## config.mk

```make
export PLATFORM = ihp-sg13g2
export DESIGN_NAME = gcd_cpu_core_flat
export DESIGN_NICKNAME = d
export VERILOG_FILES = /design/src/rtl/gcd_cpu_core_if.sv /design/src/rtl/gcd_cpu_core.sv /design/src/flat_wrapper.sv
export SDC_FILE = /design/constraint.sdc
export NUM_CORES = 1
export LEC_CHECK = 0
export ABC_AREA = 1
export BUFFER_PORTS_ARGS = -buffer_cell sg13g2_buf_2
export CORE_MARGIN = 20
export CORE_UTILIZATION = 35
export CTS_CLUSTER_SIZE = 5
export DETAILED_ROUTE_END_ITERATION = 12
export GPL_TIMING_DRIVEN = 1
export PLACE_DENSITY = 0.58
export SYNTH_ARGS = -nofsm -noshare
export SYNTH_HDL_FRONTEND = slang
export SYNTH_SLANG_ARGS = --single-unit
export TNS_END_PERCENT = 50
```

## constraint.sdc

```tcl
create_clock -name clk -period 1.9 [get_ports clk]
set_clock_uncertainty 0.2 [all_clocks]
set_input_delay 0.285 -clock clk [delete_from_list [all_inputs] [get_ports clk]]
set_output_delay 0.285 -clock clk [all_outputs]
set_load 0.02 [all_outputs]
```

## src/rtl/gcd_cpu_core_if.sv

```systemverilog
// Memory bus between gcd_cpu_core (master) and its synchronous program/data RAM (slave).
interface gcd_cpu_core_if #(
  parameter int DATA_W = 8,
  parameter int ADDR_W = 8
);
  logic [ADDR_W-1:0] mem_addr;
  logic              mem_we;
  logic [DATA_W-1:0] mem_wdata;
  logic [DATA_W-1:0] mem_rdata;

  modport master (output mem_addr, output mem_we, output mem_wdata, input mem_rdata);
  modport slave  (input mem_addr, input mem_we, input mem_wdata, output mem_rdata);
endinterface

```

## src/rtl/gcd_cpu_core.sv

```systemverilog
// Two-register (A,B) multi-cycle accumulator core fetching 16-opcode programs from a
// synchronous RAM, with start/halt handshake, zero and carry/borrow flags and a retire strobe.
module gcd_cpu_core #(
  parameter int DATA_W = 8,
  parameter int ADDR_W = 8
) (
  input  logic              clk,
  input  logic              rst,
  input  logic              start,
  gcd_cpu_core_if.master    mem,
  output logic              busy,
  output logic              halted,
  output logic              retire,
  output logic [DATA_W-1:0] reg_a,
  output logic [DATA_W-1:0] reg_b,
  output logic              flag_z,
  output logic              flag_c
);

  typedef enum logic [2:0] {
    S_IDLE, S_FETCH, S_DECODE, S_OPERAND, S_MEMRD, S_HALT
  } state_t;

  typedef enum logic [3:0] {
    OP_AEQB = 4'd0,  OP_BEQA = 4'd1,  OP_ADD  = 4'd2,  OP_ADDB = 4'd3,
    OP_SUB  = 4'd4,  OP_SUBB = 4'd5,  OP_LDA  = 4'd6,  OP_LDB  = 4'd7,
    OP_STA  = 4'd8,  OP_LDM  = 4'd9,  OP_CMP  = 4'd10, OP_JMP  = 4'd11,
    OP_JZ   = 4'd12, OP_JC   = 4'd13, OP_NOP  = 4'd14, OP_HLT  = 4'd15
  } opcode_t;

  state_t            state, state_n;
  opcode_t           ir, ir_n, op_dec;
  logic [ADDR_W-1:0] pc, pc_n, pc1, pc2, op_addr;
  logic [DATA_W-1:0] a_n, b_n;
  logic              z_n, c_n;
  logic [DATA_W:0]   sum, diff_ab, diff_ba;

  assign op_dec  = opcode_t'(mem.mem_rdata[3:0]);
  assign op_addr = mem.mem_rdata[ADDR_W-1:0];
  assign pc1     = pc + ADDR_W'(1);
  assign pc2     = pc + ADDR_W'(2);
  // The extra top bit of each difference is the borrow (subtrahend > minuend).
  assign sum     = {1'b0, reg_a} + {1'b0, reg_b};
  assign diff_ab = {1'b0, reg_a} - {1'b0, reg_b};
  assign diff_ba = {1'b0, reg_b} - {1'b0, reg_a};

  assign mem.mem_wdata = reg_a;
  assign busy   = (state == S_FETCH) || (state == S_DECODE) ||
                  (state == S_OPERAND) || (state == S_MEMRD);
  assign halted = (state == S_HALT);

  always_ff @(posedge clk or posedge rst) begin
    if (rst) begin
      state  <= S_IDLE;
      ir     <= OP_NOP;
      pc     <= '0;
      reg_a  <= '0;
      reg_b  <= '0;
      flag_z <= 1'b0;
      flag_c <= 1'b0;
    end else begin
      state  <= state_n;
      ir     <= ir_n;
      pc     <= pc_n;
      reg_a  <= a_n;
      reg_b  <= b_n;
      flag_z <= z_n;
      flag_c <= c_n;
    end
  end

  always_comb begin
    state_n      = state;
    ir_n         = ir;
    pc_n         = pc;
    a_n          = reg_a;
    b_n          = reg_b;
    z_n          = flag_z;
    c_n          = flag_c;
    mem.mem_addr = pc;
    mem.mem_we   = 1'b0;
    retire       = 1'b0;

    case (state)
      S_IDLE, S_HALT: begin
        if (start) begin
          state_n = S_FETCH;
          pc_n    = '0;
          a_n     = '0;
          b_n     = '0;
          z_n     = 1'b0;
          c_n     = 1'b0;
        end
      end

      S_FETCH: state_n = S_DECODE;

      S_DECODE: begin
        mem.mem_addr = pc1;
        ir_n         = op_dec;
        // Single-cycle ops finish here; everything else defaults to the operand fetch.
        state_n      = S_FETCH;
        pc_n         = pc1;
        retire       = 1'b1;
        case (op_dec)
          OP_AEQB: a_n = reg_b;
          OP_BEQA: b_n = reg_a;
          OP_ADD: begin
            a_n = sum[DATA_W-1:0];
            z_n = (sum[DATA_W-1:0] == '0);
            c_n = sum[DATA_W];
          end
          OP_ADDB: begin
            b_n = sum[DATA_W-1:0];
            z_n = (sum[DATA_W-1:0] == '0);
            c_n = sum[DATA_W];
          end
          OP_SUB: begin
            a_n = diff_ab[DATA_W-1:0];
            z_n = (diff_ab[DATA_W-1:0] == '0);
            c_n = diff_ab[DATA_W];
          end
          OP_SUBB: begin
            b_n = diff_ba[DATA_W-1:0];
            z_n = (diff_ba[DATA_W-1:0] == '0);
            c_n = diff_ba[DATA_W];
          end
          OP_CMP: begin
            z_n = (reg_a == reg_b);
            c_n = diff_ab[DATA_W];
          end
          OP_NOP: ;
          OP_HLT: begin
            state_n = S_HALT;
            pc_n    = pc;
          end
          OP_JZ, OP_JC: begin
            if ((op_dec == OP_JZ) ? flag_z : flag_c) begin
              state_n = S_OPERAND;
              pc_n    = pc;
              retire  = 1'b0;
            end else begin
              pc_n = pc2;
            end
          end
          default: begin
            state_n = S_OPERAND;
            pc_n    = pc;
            retire  = 1'b0;
          end
        endcase
      end

      S_OPERAND: begin
        state_n = S_FETCH;
        pc_n    = pc2;
        retire  = 1'b1;
        case (ir)
          OP_LDA: a_n = mem.mem_rdata;
          OP_LDB: b_n = mem.mem_rdata;
          OP_STA: begin
            mem.mem_addr = op_addr;
            mem.mem_we   = 1'b1;
          end
          OP_LDM: begin
            mem.mem_addr = op_addr;
            state_n      = S_MEMRD;
            pc_n         = pc;
            retire       = 1'b0;
          end
          OP_JMP, OP_JZ, OP_JC: pc_n = op_addr;
          default: ;
        endcase
      end

      S_MEMRD: begin
        a_n     = mem.mem_rdata;
        pc_n    = pc2;
        retire  = 1'b1;
        state_n = S_FETCH;
      end

      default: state_n = S_IDLE;
    endcase
  end

endmodule
```

## src/flat_wrapper.sv

```systemverilog
// flat-port wrapper written by rule: the top's interface ports become plain ports
module gcd_cpu_core_flat 
#(
  parameter int DATA_W = 8,
  parameter int ADDR_W = 8
)
  (clk, rst, start, busy, halted, retire, reg_a, reg_b, flag_z, flag_c, mem_mem_addr, mem_mem_we, mem_mem_wdata, mem_mem_rdata);
  gcd_cpu_core_if #(.DATA_W(DATA_W), .ADDR_W(ADDR_W)) mem_i ();
  input  logic clk;
  input  logic rst;
  input  logic start;
  output logic busy;
  output logic halted;
  output logic retire;
  output logic [DATA_W-1:0] reg_a;
  output logic [DATA_W-1:0] reg_b;
  output logic flag_z;
  output logic flag_c;
  output wire logic [$bits(mem_i.mem_addr)-1:0] mem_mem_addr;
  output wire logic [$bits(mem_i.mem_we)-1:0] mem_mem_we;
  output wire logic [$bits(mem_i.mem_wdata)-1:0] mem_mem_wdata;
  input wire logic [$bits(mem_i.mem_rdata)-1:0] mem_mem_rdata;
  assign mem_mem_addr = mem_i.mem_addr;
  assign mem_mem_we = mem_i.mem_we;
  assign mem_mem_wdata = mem_i.mem_wdata;
  assign mem_i.mem_rdata = mem_mem_rdata;
  gcd_cpu_core #(.DATA_W(DATA_W), .ADDR_W(ADDR_W)) u_core (.clk(clk), .rst(rst), .start(start), .mem(mem_i), .busy(busy), .halted(halted), .retire(retire), .reg_a(reg_a), .reg_b(reg_b), .flag_z(flag_z), .flag_c(flag_c));
endmodule
```

==> results list, run 1 <==
- Power Density: ~880 nW/µm²
- Clock Power Share: approximately 6.6%
- Total number of yosys warnings: 1
- Data arrives at the worst endpoint at between 1500 and 2000 ps.
* Wire length of the first global-routing pass: 22670 µm
- Sum Neg Setup Slack: 0 ps
- The repair_antennas step left the layout with diodes totalling 0.
* Root buffer cell: sg13g2_buf_4
- Remaining global-route overflow: 0
- Final worst-path cycle share: 98.02%
* Share of synthesized area spent on multiplexers: 0%
- Max Buffers Root-to-Sink: 2
- Pin count of the biggest net entering global routing: 9
- Wires add up to around 15000 µm.
- Dominant combinational cell family by area after synthesis: simple AND/OR/NAND/NOR gates
* Final hold vios: 0
* R2r endpoint: u_core.mem.mem_wdata[7]
- Area after detailed placement: 6220 µm²
* Total number of vias: approximately 3700
- Synth Cell Area: 5782 µm²
* Crit Path Max Fanout: 6
* HPWL after detailed placement: 11770 µm
- Post-synthesis share of cell area spent on and, or, nand and nor gates: 32.32%
* Mean instance size in the synthesized netlist: between 10 and 15 µm²
* Compound-cell area share of the yosys netlist: 21.92%
* Final setup violation count: 0
* Via count of the first global-routing pass: 3610
- Worst Max-Slew Pin Slew: 439.8 ps
- The number of max-fanout violations in the final report came to 0.
* Clock latency of the later-clocked register in the worst-skew pair: 240 ps
* FF-to-FF Start: u_core.mem.mem_wdata[1]
* Register bit count reported by yosys: 33
* Antenna Violating Nets Remaining: 0
- Area Overhead vs Synth: 14.37%
- Run status: finished clean
* Data required time of the worst path: ~1800 ps
* Standard-cell rows: 33
- Of the total power, registers draw 30.0%.
* Combinational power share: a little under two thirds
- Number of well taps: 0
- Synthesis handed over a netlist of 514 instances.
* Final std cell area, no fill: between 6000 and 7000 µm²
- GR Util All Layers: 7.027%
- Number of DRC violations after detailed routing: 0
- The worst hold path belongs to the class primary input to flop.
* Register-to-Register Setup Slack: 40 ps
* Kind of start point of the critical path: flop
- Overall power consumption after layout is estimated at 5.797 mW.
* Overall die width: 168.5 µm
* XOR/XNOR Fraction of Synth Area: 5.021%
- TritonCTS built the clock tree.
- Measured in cells, the most critical reg-to-reg path has a length of 14.
* Detailed-route vias per instance: 6.085
- In this run, the number of DRC markers left after iteration 0 of detailed routing was 229.
* Switching Share: 48.61%
* Switching power: 2.818 mW
- For this run, the top clock speed supported by timing is 536.9 MHz.
- Count of different cell masters after synthesis: 27
- Unrepaired setup endpoints after global routing: true
* Net count after synthesis: ~530
- Summed over all cells, the static leakage comes to just under 600 nW.
- Die outline height: ~170 µm
- The path with the worst hold slack has its endpoint at u_core.state[0].
* Die area: 28400 µm²
- Number of hold buffers added after cts: 0
- Maximum capacitance violations: 0
- In this run the standard cell core region covers 15990 µm².
* First-pass iteration count of the detailed router: 4
- Kind of critical path: flop to flop
* Fraction of layout cells with a size suffix above 1: 18.66%
- The startpoint identified for the worst hold timing path is start.
- Antenna violations before repair: 0
- Initial Utilization: 36.17%
- Internal power: 2.978 mW
* Clock buffers created by TritonCTS: 9
- Final nets: ~620
- Clock-pin transition on the worst setup and hold timing paths: ~40 ps
* Share of synthesized area occupied by flip-flops and latches: between 20 and 30%
* H-tree levels: 3
- Counting instances, the worst hold path has a depth of 4.
* Capturing element type of the critical path: flop
- Peak VDD IR: 26.15 mV
* Global placement routability congestion: around 0.49
- During placement, the flow inserted port buffers numbering 48.
- The number of pins with negative max-slew slack in the final report is 0.
- The clock period could shrink to 1862 ps.
* # clock sinks: 33
* Max_slew headroom: 82.46%
- After detailed routing, the average wire length per cell comes to around 24 µm.
* I/O Pins: a little under 50
==> layer usage <==
layer / GRT usage [%] / up-vias / routed length (µm)
Metal1: - / 1897 / -
Metal2: 17.70 / 1690 / 7570
Metal3: 11.17 / 126 / 6661
Metal4: 0.01612 / 5 / 646
Metal5: 0 / - / 8
==> power by group through the flow <==
| stage | registers (mW) | clock network, mW | logic (mW) |
|---|---|---|---|
| 2_1_floorplan | 1.74 | 0 | 2.54 |
| 3_3_place_gp | 1.73 | 0 | 3.47 |
| 3_5_place_dp | 1.73 | 0 | 3.47 |
| 4_1_cts | 1.73 | 0.398 | 3.50 |
| 5_1_grt | 1.77 | 0.428 | 4.07 |
| 6_report | 1.74 | 0.383 | 3.68 |
==> layout by cell type (no fill, tap or decap), drive strengths merged, types with 8 or more instances in the layout <==
| cell | instances |
|---|---|
| a22oi | 20 |
| nand2b | 8 |
| xnor2 | 12 |
| nand2 | 103 |
| xor2 | 8 |
| a21oi | 51 |
| dfrbpq | 33 |
| a221oi | 8 |
| nand3 | 27 |
| o21ai | 44 |
| inv | 83 |
| buf | 116 |
| nor3 | 14 |
| nor2 | 67 |
==> worst max-delay path by stage <==
stage	from	to	slack [ps]
final	u_core.mem.mem_wdata[1]	u_core.mem.mem_wdata[7]	40
after global routing	u_core.mem.mem_wdata[1]	u_core.mem.mem_wdata[7]	-70
after CTS	u_core.state[1]	mem_mem_addr[7]	20
after detailed placement	u_core.mem.mem_wdata[0]	u_core.flag_z	-20
after global placement	u_core.mem.mem_wdata[0]	u_core.flag_z	-4
after floorplan	u_core.mem.mem_wdata[1]	u_core.mem.mem_wdata[6]	220
==> final cells by class <==
| type | count | area [µm²] |
|---|---|---|
| Sequential cell | 33 | 1628 |
| Fill cell | 1109 | 9373 |
| Multi-Input combinational cell | 379 | 3498 |
| Timing Repair Buffer | 107 | 890.9 |
| Clock buffer | 9 | 130.6 |
| Inverter | 76 | 428.2 |
| Clock inverter | 7 | 38.10 |
==> kinds of logic after synthesis <==
logic type,count (synthesis)
AO/OA/AOI/OAI,127
XOR/XNOR,20
buffers and inverters,102
flip-flops,33
AND/OR/NAND/NOR,232
==> critical path, cell delays in order (launching register included) <==
cell and delay (ps):
sg13g2_dfrbpq_1 240, sg13g2_xnor2_1 180, sg13g2_buf_2 130, sg13g2_o21ai_1 70
sg13g2_o21ai_1 90, sg13g2_a21oi_2 130, sg13g2_o21ai_1 240, sg13g2_nand2_2 90
sg13g2_nand2_2 50, sg13g2_nor2_2 30, sg13g2_nor2_2 50, sg13g2_a21oi_1 60
sg13g2_nand2_1 40, sg13g2_nand2_1 60, sg13g2_a21oi_2 70
==> cells in the mapped netlist <==
cell type | n | area (µm²)
sg13g2_xor2_1 | 8 | 116.1
sg13g2_nor4_1 | 1 | 10.89
sg13g2_nor2_2 | 8 | 87.09
sg13g2_nand2_1 | 97 | 704.0
sg13g2_buf_8 | 6 | 141.5
sg13g2_nor2_1 | 59 | 428.2
sg13g2_nand3b_1 | 4 | 50.80
sg13g2_o21ai_1 | 44 | 399.2
sg13g2_a221oi_1 | 8 | 116.1
sg13g2_buf_2 | 4 | 36.29
sg13g2_buf_1 | 13 | 94.35
sg13g2_inv_1 | 71 | 386.5
sg13g2_and2_1 | 1 | 9.072
sg13g2_a21oi_2 | 4 | 58.06
sg13g2_nand3_1 | 27 | 244.9
sg13g2_a21o_1 | 4 | 50.80
sg13g2_nor2b_1 | 6 | 54.43
sg13g2_dfrbpq_1 | 33 | 1617
sg13g2_xnor2_1 | 12 | 174.2
sg13g2_nand2_2 | 6 | 65.32
sg13g2_a21oi_1 | 47 | 426.4
sg13g2_a22oi_1 | 20 | 217.0
sg13g2_nand2b_1 | 8 | 72.58
sg13g2_inv_2 | 5 | 36.29
sg13g2_nor3_1 | 14 | 127.0
sg13g2_or4_1 | 1 | 14.52
sg13g2_buf_4 | 3 | 43.55
==> state kept, by name (all words and copies together) (netlist names) <==
signal                count
u_core.mem.mem_wdata      8
u_core.pc                 8
u_core.reg_b              8
u_core.ir                 4
u_core.state              3
u_core.flag_c             1
u_core.flag_z             1
==> stage by stage <==
step / cells / setup slack (ps) / util, % / hold WS (ps)
2_1_floorplan: 514 / 218.3 / - / 82.92
3_3_place_gp: 577 / -4.413 / 38.91 / 101.0
3_5_place_dp: 577 / -21.44 / 38.91 / 105.8
4_1_cts: 594 / 15.08 / 40.17 / 88.24
5_1_grt: 611 / -73.53 / 41.37 / 94.76
6_report: 611 / 37.53 / 41.37 / 95.24
==> what timing repair did <==
action / in CTS / in global routing
pin swaps: 2 / 10
resized for setup: 8 / 22
endpoints found under the setup margin: 6 / 17
setup buffers: 1 / 17
Power figures use the tool's default switching activity.
==> run 2, diff against run 1 <==
--- a/config.mk
+++ b/config.mk
@@ -8,11 +8,12 @@
 export ABC_AREA = 1
 export BUFFER_PORTS_ARGS = -buffer_cell sg13g2_buf_2
 export CORE_MARGIN = 20
-export CORE_UTILIZATION = 35
+export CORE_UTILIZATION = 50
 export CTS_CLUSTER_SIZE = 5
 export DETAILED_ROUTE_END_ITERATION = 12
 export GPL_TIMING_DRIVEN = 1
-export PLACE_DENSITY = 0.58
+export PLACE_DENSITY = 0.76
+export SKIP_CTS_REPAIR_TIMING = 1
 export SYNTH_ARGS = -nofsm -noshare
 export SYNTH_HDL_FRONTEND = slang
 export SYNTH_SLANG_ARGS = --single-unit
==> run 2 against run 1 <==
Against the previous run:
- die area down 23%
- via count increased by 4.8%
- total power is 0.10% lower
- maximum frequency shrank 0.39%
- cell area is 0.27% higher
- utilization is 19 points higher
- sequential share of layout area barely moved
- count of clock-buffer cells in the layout stayed put
- first-iteration DRC count increased by 64%
- highest routed layer is now Metal4
- worst hold slack improved by 7.3 ps
- register-to-register slack is essentially flat
- global-route usage grew 1.9 points
==> results list, run 2 (synthesis gave the netlist of run 1 again) <==
- Fin crit period: 1870 ps (was 1862 ps)
- The hold violation count in the final report is 0 (unchanged).
- The remaining antenna violation count came to 0 (unchanged).
- Power Density: 873.2 nW/µm² (was 876.5 nW/µm²)
* Overall die width: 147.5 µm (was 168.5 µm)
- Combinational power share: 63.5% (was 63.4%)
- Via count of the first global-routing pass: 3505 (was 3610)
- The pin count of the biggest net entering global routing was 9 (unchanged).
- The number of remaining DRC errors is 0 (unchanged).
- Capturing element type of the critical path: flop (unchanged)
* Count of input and output buffers: 48 (unchanged)
- Root buffer cell: sg13g2_buf_4 (unchanged)
* Die area: 21770 µm² (was 28400 µm²)
* Routed length per placed instance: 24.34 µm (was 24.36 µm)
- CP Cell Sequence: nand2_2 -> nor2_2 -> inv_2 -> nor2_2 -> nand2_2 -> nor2_2 -> xnor2_1 -> a22oi_1 -> buf_1 -> buf_1 -> buf_1 -> buf_1 -> buf_1 -> buf_1 -> buf_1 -> nand2b_1 -> a22oi_1 (was xnor2_1 -> buf_2 -> o21ai_1 -> o21ai_1 -> a21oi_2 -> o21ai_1 -> nand2_2 -> nand2_2 -> nor2_2 -> nor2_2 -> a21oi_1 -> nand2_1 -> nand2_1 -> a21oi_2)
- Max Buffers Root-to-Sink: 2 (unchanged)
- The internal power summed over all cells is 2.965 mW (was 2.978 mW).
- The placeable core region was 10920 µm² (was 15990 µm²).
- Most used cell, CP: sg13g2_buf_1 (was sg13g2_o21ai_1)
* Total number of vias: 3895 (was 3718)
- Run status: finished clean (unchanged).
* H-tree levels: 3 (unchanged)
- The Metal4 layer wire length in the routed design came to 1382 µm (was 646 µm).
* Highest cell delay on the worst timing path: 200 ps (was 240 ps)
- I/O Pins: 49 (unchanged)
- The number of sinks on the clock net came to 33 (unchanged).
- First-iteration detailed-routing DRC count: 376 (was 229)
- Switching power: 2.825 mW (was 2.818 mW)
* Number of well taps: 0 (unchanged)
* Kind of critical path: flop to flop (unchanged)
- The worst voltage drop across the vdd grid was 14.53 mV (was 26.15 mV).
* Final worst-path cycle share: 98.41% (was 98.02%)
* Area after detailed placement: 6165 µm² (was 6220 µm²)
- The core occupancy in the finished layout is 60.70% (was 41.37%).
* Kind of cell adding the most delay to the critical path: buffers and inverters (was compound AO/OA/AOI/OAI gates)
- HPWL after detailed placement: 11430 µm (was 11770 µm)
- The total congestion overflow was 0 (unchanged).
- Uppermost layer routed: Metal4 (was Metal5)
* Leakage power: 291.7 nW (was 596.7 nW)
* Global placement routability congestion: 0.4995 (was 0.4894)
- The critical path's slowest cell is sg13g2_dfrbpq_2 (was sg13g2_dfrbpq_1).
* Hold Crit Class: primary input to flop (unchanged)
- Combined buffer and inverter count along the critical path: 8 (was 1)
- The synthesis-to-layout area growth was 14.68% (was 14.37%).
- The source of the worst hold timing path is mem_mem_rdata[7] (was start).
* Clock latency of the later-clocked register in the worst-skew pair: 230 ps (was 240 ps)
- The number of rows in the core area is 27 (was 33).
- Arrival @ worst endpoint: 1770 ps (was 1780 ps)
- Total of fill cells in the finished design: 652 (was 1109)
* Maximum capacitance violations: 0 (unchanged)
- Die outline height: 147.5 µm (was 168.5 µm)
* Antenna violations before repair: 0 (unchanged)
- The number of max-fanout violations in the final report is 0 (unchanged).
- Initial Utilization: 52.93% (was 36.17%)
- The actual transition at the worst max-transition pin was 313.9 ps (was 439.8 ps).
- Most frequent cells in the layout: 90 x sg13g2_nand2_1, 74 x sg13g2_inv_1, 57 x sg13g2_buf_2, 52 x sg13g2_nor2_1, 50 x sg13g2_buf_1 (was 90 x sg13g2_nand2_1, 75 x sg13g2_inv_1, 54 x sg13g2_buf_2, 52 x sg13g2_nor2_1, 52 x sg13g2_buf_1)
- The number of pins with negative max-slew slack in the final report was 0 (unchanged).
- Unrepaired setup endpoints after global routing: true (unchanged).
- First-pass iteration count of the detailed router: 5 (was 4)
- Wire length of the first global-routing pass: 22000 µm (was 22670 µm)
* Switching Share: 48.79% (was 48.61%)
- The total CTS buffers was 9 (unchanged).
- The commonest non-fill, non-tap cell in the layout is sg13g2_nand2_1 (unchanged).
- Clock-pin transition on the worst setup and hold timing paths: 50 ps (was 40 ps)
- The all-layer global routing usage is 8.916% (was 7.027%).
- The total Metal3 wirelength after detailed routing is 6036 µm (was 6661 µm).
* Max_slew headroom: 87.48% (was 82.46%)
- The number of setup violations in the final report is 0 (unchanged).
- Fmax: 534.8 MHz (was 536.9 MHz)
* Data required time of the worst path: 1800 ps (was 1820 ps)
- The part of the total power dissipated in the clock network was 6.5% (was 6.6%).
- The maximum fanout count along the critical path was 4 (was 6).
- Worst setup startpoint: u_core.pc[1] (was u_core.mem.mem_wdata[1])
- The reg-to-reg critical path startpoint was u_core.pc[1] (was u_core.mem.mem_wdata[1]).
* Antenna cells: 0 (unchanged)
- The fraction of power consumed by sequential logic is 30.0% (about the same).
* Fraction of layout cells with a size suffix above 1: 19.93% (was 18.66%)
* Final std cell area, no fill: 6632 µm² (was 6613 µm²)
- Post-layout total power: 5.790 mW (was 5.797 mW)
- The number of nets at the end of the flow came to 618 (was 617).
- Final WL: 14900 µm (was 14890 µm)
* Kind of start point of the critical path: flop (unchanged)
- The TritonCTS clock tree was built (unchanged).
- The wire length the detailed router placed on Metal2 came to 7477 µm (was 7570 µm).
* Detailed-route vias per instance: 6.364 (was 6.085)
-- run 2: cell count changes in the layout (fill, tap and decap cells not counted), sizes merged --
cell,before,now
buf,116,117
-- run 2: power by group through the flow --
| stage | logic [mW] | registers (mW) | clock network, mW |
|---|---|---|---|
| finish | 3.68 | 1.74 | 0.377 |
| global route | 4.05 | 1.77 | 0.418 |
| CTS | 3.43 | 1.71 | 0.385 |
| detailed placement | 3.42 | 1.72 | 0 |
| global placement | 3.34 | 1.71 | 0 |
| floorplan | 2.54 | 1.74 | 0 |
-- run 2: final cells by class --
class | count | area (µm²) | area share, %
clock inverters | 7 | 38.10 | 0.5746
repair buffers | 108 | 894.5 | 13.49
flip-flops and latches | 33 | 1631 | 24.60
inverters | 76 | 430.0 | 6.484
clock buffers | 9 | 130.6 | 1.970
multi-input cells | 379 | 3507 | 52.89
-- run 2: per-stage QoR --
step / TNS (ps) / instances / setup WS (ps) / hold slack [ps]
2_1_floorplan: 0 / 514 / 218.3 / 82.92
3_3_place_gp: 0 / 571 / 58.82 / 104.2
3_5_place_dp: 0 / 571 / 7.565 / 113.1
4_1_cts: -553.3 / 587 / -110.6 / 91.08
5_1_grt: -229.8 / 612 / -72.19 / 92.72
6_report: 0 / 612 / 30.29 / 102.5
-- run 2: layer usage --
layer | vias to the layer above | GRT usage [%]
Metal1 | 1896 | -
Metal4 | 0 | 0.4689
Metal5 | - | 0
Metal2 | 1746 | 23.61
Metal3 | 253 | 12.96
-- run 2: path summary, 6_finish.rpt --
path,depth (start not counted),end,slack (ps)
worst min-delay path,3,u_core.mem.mem_wdata[7],100
min in group asynchronous,2,u_core.ir[1],240
worst max register to register,17,u_core.pc[7],30
worst max-delay path,17,u_core.pc[7],30
worst min register to register,1,u_core.state[1],110
max in group asynchronous,4,u_core.reg_b[5],910
-- run 2: worst reg2reg max path, stage delays in order (launching register included) --
cell	delay (ps)
sg13g2_dfrbpq_2	200
sg13g2_nand2_2	90
sg13g2_nor2_2	100
sg13g2_inv_2	60
sg13g2_nor2_2	80
sg13g2_nand2_2	70
sg13g2_nor2_2	100
sg13g2_xnor2_1	130
sg13g2_a22oi_1	100
sg13g2_buf_1	90
sg13g2_buf_1	70
sg13g2_buf_1	70
sg13g2_buf_1	60
sg13g2_buf_1	60
sg13g2_buf_1	60
sg13g2_buf_1	60
sg13g2_nand2b_1	80
sg13g2_a22oi_1	80
==> run 3, diff against run 2 <==
--- a/config.mk
+++ b/config.mk
@@ -13,6 +13,7 @@
 export DETAILED_ROUTE_END_ITERATION = 12
 export GPL_TIMING_DRIVEN = 1
 export PLACE_DENSITY = 0.76
+export RECOVER_POWER = 100
 export SKIP_CTS_REPAIR_TIMING = 1
 export SYNTH_ARGS = -nofsm -noshare
 export SYNTH_HDL_FRONTEND = slang
==> run 3 against run 2 <==
Against the previous run:
- maximum frequency fell by 0.66%
- via count rose by 0.62%
- final cell count did not move
- worst hold slack got worse by 15 ps
- register-to-register slack barely moved
- sequential share of layout area rose by 0.26 points
- combinational power fell by 2%
- cell area fell by 1.0%
==> results list, run 3 (synthesis gave the netlist of run 1 again) <==
- Detailed-route vias per instance: 6.404 (was 6.364)
- The count of input and output buffers came to 48 (unchanged).
- The total leakage power came to 290.2 nW (was 291.7 nW).
- The tap cell count came to 0 (unchanged).
- The hold violation count in the final report came to 0 (unchanged).
* Terminating pin of the worst hold path: u_core.mem.mem_wdata[7] (unchanged)
- The TritonCTS clock tree was built (unchanged).
* Clock-pin transition on the worst setup and hold timing paths: 50 ps (about the same)
- The number of rows in the core area was 27 (unchanged).
- Die outline height: 147.5 µm (unchanged)
* Remaining global-route overflow: 0 (unchanged)
- The number of pins with negative max-slew slack in the final report is 0 (unchanged).
- Area Overhead vs Synth: 13.49% (was 14.68%)
- Metal4 Track Usage GR: 0.4689% (unchanged)
* Clock latency of the later-clocked register in the worst-skew pair: 230 ps (about the same)
- Data required time of the worst path: 1800 ps (about the same)
- Capturing element type of the critical path: flop (unchanged)
* Worst Max-Slew Pin Slew: 308.6 ps (was 313.9 ps)
- The via count of the first global-routing pass was 3505 (unchanged).
* # clock sinks: 33 (unchanged)
- The share of post-route cells with drive strength above 1 came to 14.05% (was 19.93%).
- The count of placed standard cells in the final layout, fillers left out is 612 (unchanged).
- Antenna Violating Nets Remaining: 0 (unchanged)
* Die area: 21770 µm² (unchanged)
* Global placement routability congestion: 0.4995 (unchanged)
* Combinational power share: 63.1% (was 63.5%)
- The delay of the slowest critical-path stage was 200 ps (about the same).
- The Metal2 global-route usage came to 23.61% (unchanged).
* Pins over their fanout limit: 0 (unchanged)
* Final cell utilization of the core: 60.07% (was 60.70%)
* Register-to-Register Setup Slack: 20 ps (was 30 ps)
* Metal3 Resource Use GR: 12.96% (unchanged)
- The number of DRC markers in iteration 0 was 364 (was 376).
- Unrepaired setup endpoints after global routing: true (unchanged).
- The worst hold slack across all endpoints came to 87.95 ps (was 102.5 ps).
* Final worst-path cycle share: 99.06% (was 98.41%)
- The switching portion of total power came to 49.31% (was 48.79%).
* Power Density: 871.3 nW/µm² (was 873.2 nW/µm²)
* FF-to-FF Start: u_core.pc[1] (unchanged)
* Number of DRC violations after detailed routing: 0 (unchanged)
- Crit Path Max Fanout: 4 (unchanged)
- The per-cell routed wire length was 24.33 µm (was 24.34 µm).
- H-tree levels: 3 (unchanged)
- Max_slew headroom: 87.69% (was 87.48%)
* Max Buffers Root-to-Sink: 2 (unchanged)
- Hold Crit Class: primary input to flop (unchanged)
- Most frequent cells in the layout: 90 x sg13g2_nand2_1, 82 x sg13g2_buf_1, 77 x sg13g2_inv_1, 52 x sg13g2_nor2_1, 48 x sg13g2_a21oi_1 (was 90 x sg13g2_nand2_1, 74 x sg13g2_inv_1, 57 x sg13g2_buf_2, 52 x sg13g2_nor2_1, 50 x sg13g2_buf_1)
* Initial Utilization: 52.93% (unchanged)
- The path type of the worst setup path was flop to flop (unchanged).
* Root buffer cell: sg13g2_buf_4 (unchanged)
- The final antenna diode count came to 0 (unchanged).
* Most used cell, CP: sg13g2_buf_1 (unchanged)
- The total CTS buffers was 9 (unchanged).
- The fraction of power consumed by sequential logic is 30.3% (was 30.0%).
- The critical path's slowest cell was sg13g2_dfrbpq_2 (unchanged).
- Most common cell after layout, fill and taps aside: sg13g2_nand2_1 (unchanged)
- The source of the worst hold timing path is mem_mem_rdata[7] (unchanged).
- Count of cells along the worst hold path: 3 (unchanged)
* Internal power: 2.898 mW (was 2.965 mW)
* Placed cell count: 571 (unchanged)
- First-pass iteration count of the detailed router: 5 (unchanged)
* Peak VDD IR: 14.86 mV (was 14.53 mV)
* Overall die width: 147.5 µm (unchanged)
- The number of cells on the worst reg-to-reg path came to 17 (unchanged).
* Maximum capacitance violations: 0 (unchanged)
- Clock Power Share: 6.6% (was 6.5%)
- R2r endpoint: u_core.pc[7] (unchanged)
* Run status: finished clean (unchanged)
- The maximum clock frequency was 531.3 MHz (was 534.8 MHz).
- GRT Max-Usage Layer: Metal2 (unchanged)
- The number of nets at the end of the flow is 618 (unchanged).
- The pin count of the biggest net entering global routing was 9 (unchanged).
- The total I/O pin count is 49 (unchanged).
- Total number of vias: 3919 (was 3895)
- CP Cell Sequence: nand2_2 -> nor2_2 -> inv_2 -> nor2_2 -> nand2_2 -> nor2_2 -> xnor2_1 -> a22oi_1 -> buf_1 -> buf_1 -> buf_1 -> buf_1 -> buf_1 -> buf_1 -> buf_1 -> nand2b_1 -> a22oi_1 (unchanged).
- Total of fill cells in the finished design: 678 (was 652)
- The net switching power figure came to 2.819 mW (was 2.825 mW).
- The wire length of the first global-routing pass came to 22000 µm (unchanged).
* Antenna violations before repair: 0 (unchanged)
- Fin crit period: 1882 ps (was 1870 ps)
- The all-layer global routing usage was 8.916% (unchanged).
- The placeable core region is 10920 µm² (unchanged).
- HPWL after detailed placement: 11430 µm (unchanged)
- Arrival @ worst endpoint: 1790 ps (was 1770 ps)
- The number of setup violations in the final report was 0 (unchanged).
* Final WL: 14890 µm (was 14900 µm)
* Kind of start point of the critical path: flop (unchanged)
## run 3: cell types whose count changed in the layout (fill, tap and decap cells not counted)
cell | previous run | this run
sg13g2_a21oi_1 | 47 | 48
sg13g2_buf_2 | 57 | 25
sg13g2_a21oi_2 | 4 | 3
sg13g2_inv_1 | 74 | 77
sg13g2_inv_2 | 9 | 6
sg13g2_buf_1 | 50 | 82
## run 3: through the flow
stage	total power, mW	setup TNS (ps)	setup WS, ps	cell area (µm²)
2_1_floorplan	4.273	0	218.3	5782
3_3_place_gp	5.057	0	58.82	6165
3_5_place_dp	5.138	0	7.565	6165
4_1_cts	5.533	-553.3	-110.6	6334
5_1_grt	6.159	-246.3	-72.19	6563
6_report	5.718	0	17.91	6563
## run 3: worst max path at each step
stage	cells after the start	startpoint	to	slack [ps]
4_1_cts	10	u_core.pc[1]	mem_mem_addr[7]	-110
3_3_place_gp	17	u_core.mem.mem_wdata[0]	u_core.flag_z	60
2_1_floorplan	13	u_core.mem.mem_wdata[1]	u_core.mem.mem_wdata[6]	220
3_5_place_dp	17	u_core.mem.mem_wdata[0]	u_core.flag_z	8
6_report	17	u_core.pc[1]	u_core.pc[7]	20
5_1_grt	10	u_core.pc[1]	mem_mem_addr[7]	-70
## run 3: cell type report
| type | instances | area (µm²) | share of cell area (%) |
|---|---|---|---|
| sequential | 33 | 1631 | 24.85 |
| clock inverter | 7 | 38.10 | 0.5806 |
| multi-input combinational | 379 | 3502 | 53.36 |
| timing repair buffer | 108 | 836.4 | 12.75 |
| inverter | 76 | 424.6 | 6.469 |
| clock buffer | 9 | 130.6 | 1.991 |
## run 3: critical path: cells and delay by family, from the launching register on
family / cells / cell delay (ps)
and+or+nand+nor: 6 / 530
buffers and inverters: 8 / 530
DFF: 1 / 200
AOI/OAI and AO/OA: 2 / 180
xor gates and xnor gates: 1 / 130
## run 3: layer usage
| metal | up-vias | wire (µm) |
|---|---|---|
| Metal1 | 1890 | - |
| Metal3 | 247 | 6002 |
| Metal5 | - | 38 |
| Metal2 | 1777 | 7584 |
| Metal4 | 5 | 1264 |
## run 3: power by group through the flow
stage / clock network, mW / logic (mW) / registers, mW
floorplan: 0 / 2.54 / 1.74
global route: 0.418 / 3.98 / 1.77
detailed placement: 0 / 3.42 / 1.72
global placement: 0 / 3.34 / 1.71
finish: 0.379 / 3.61 / 1.73
CTS: 0.385 / 3.43 / 1.71
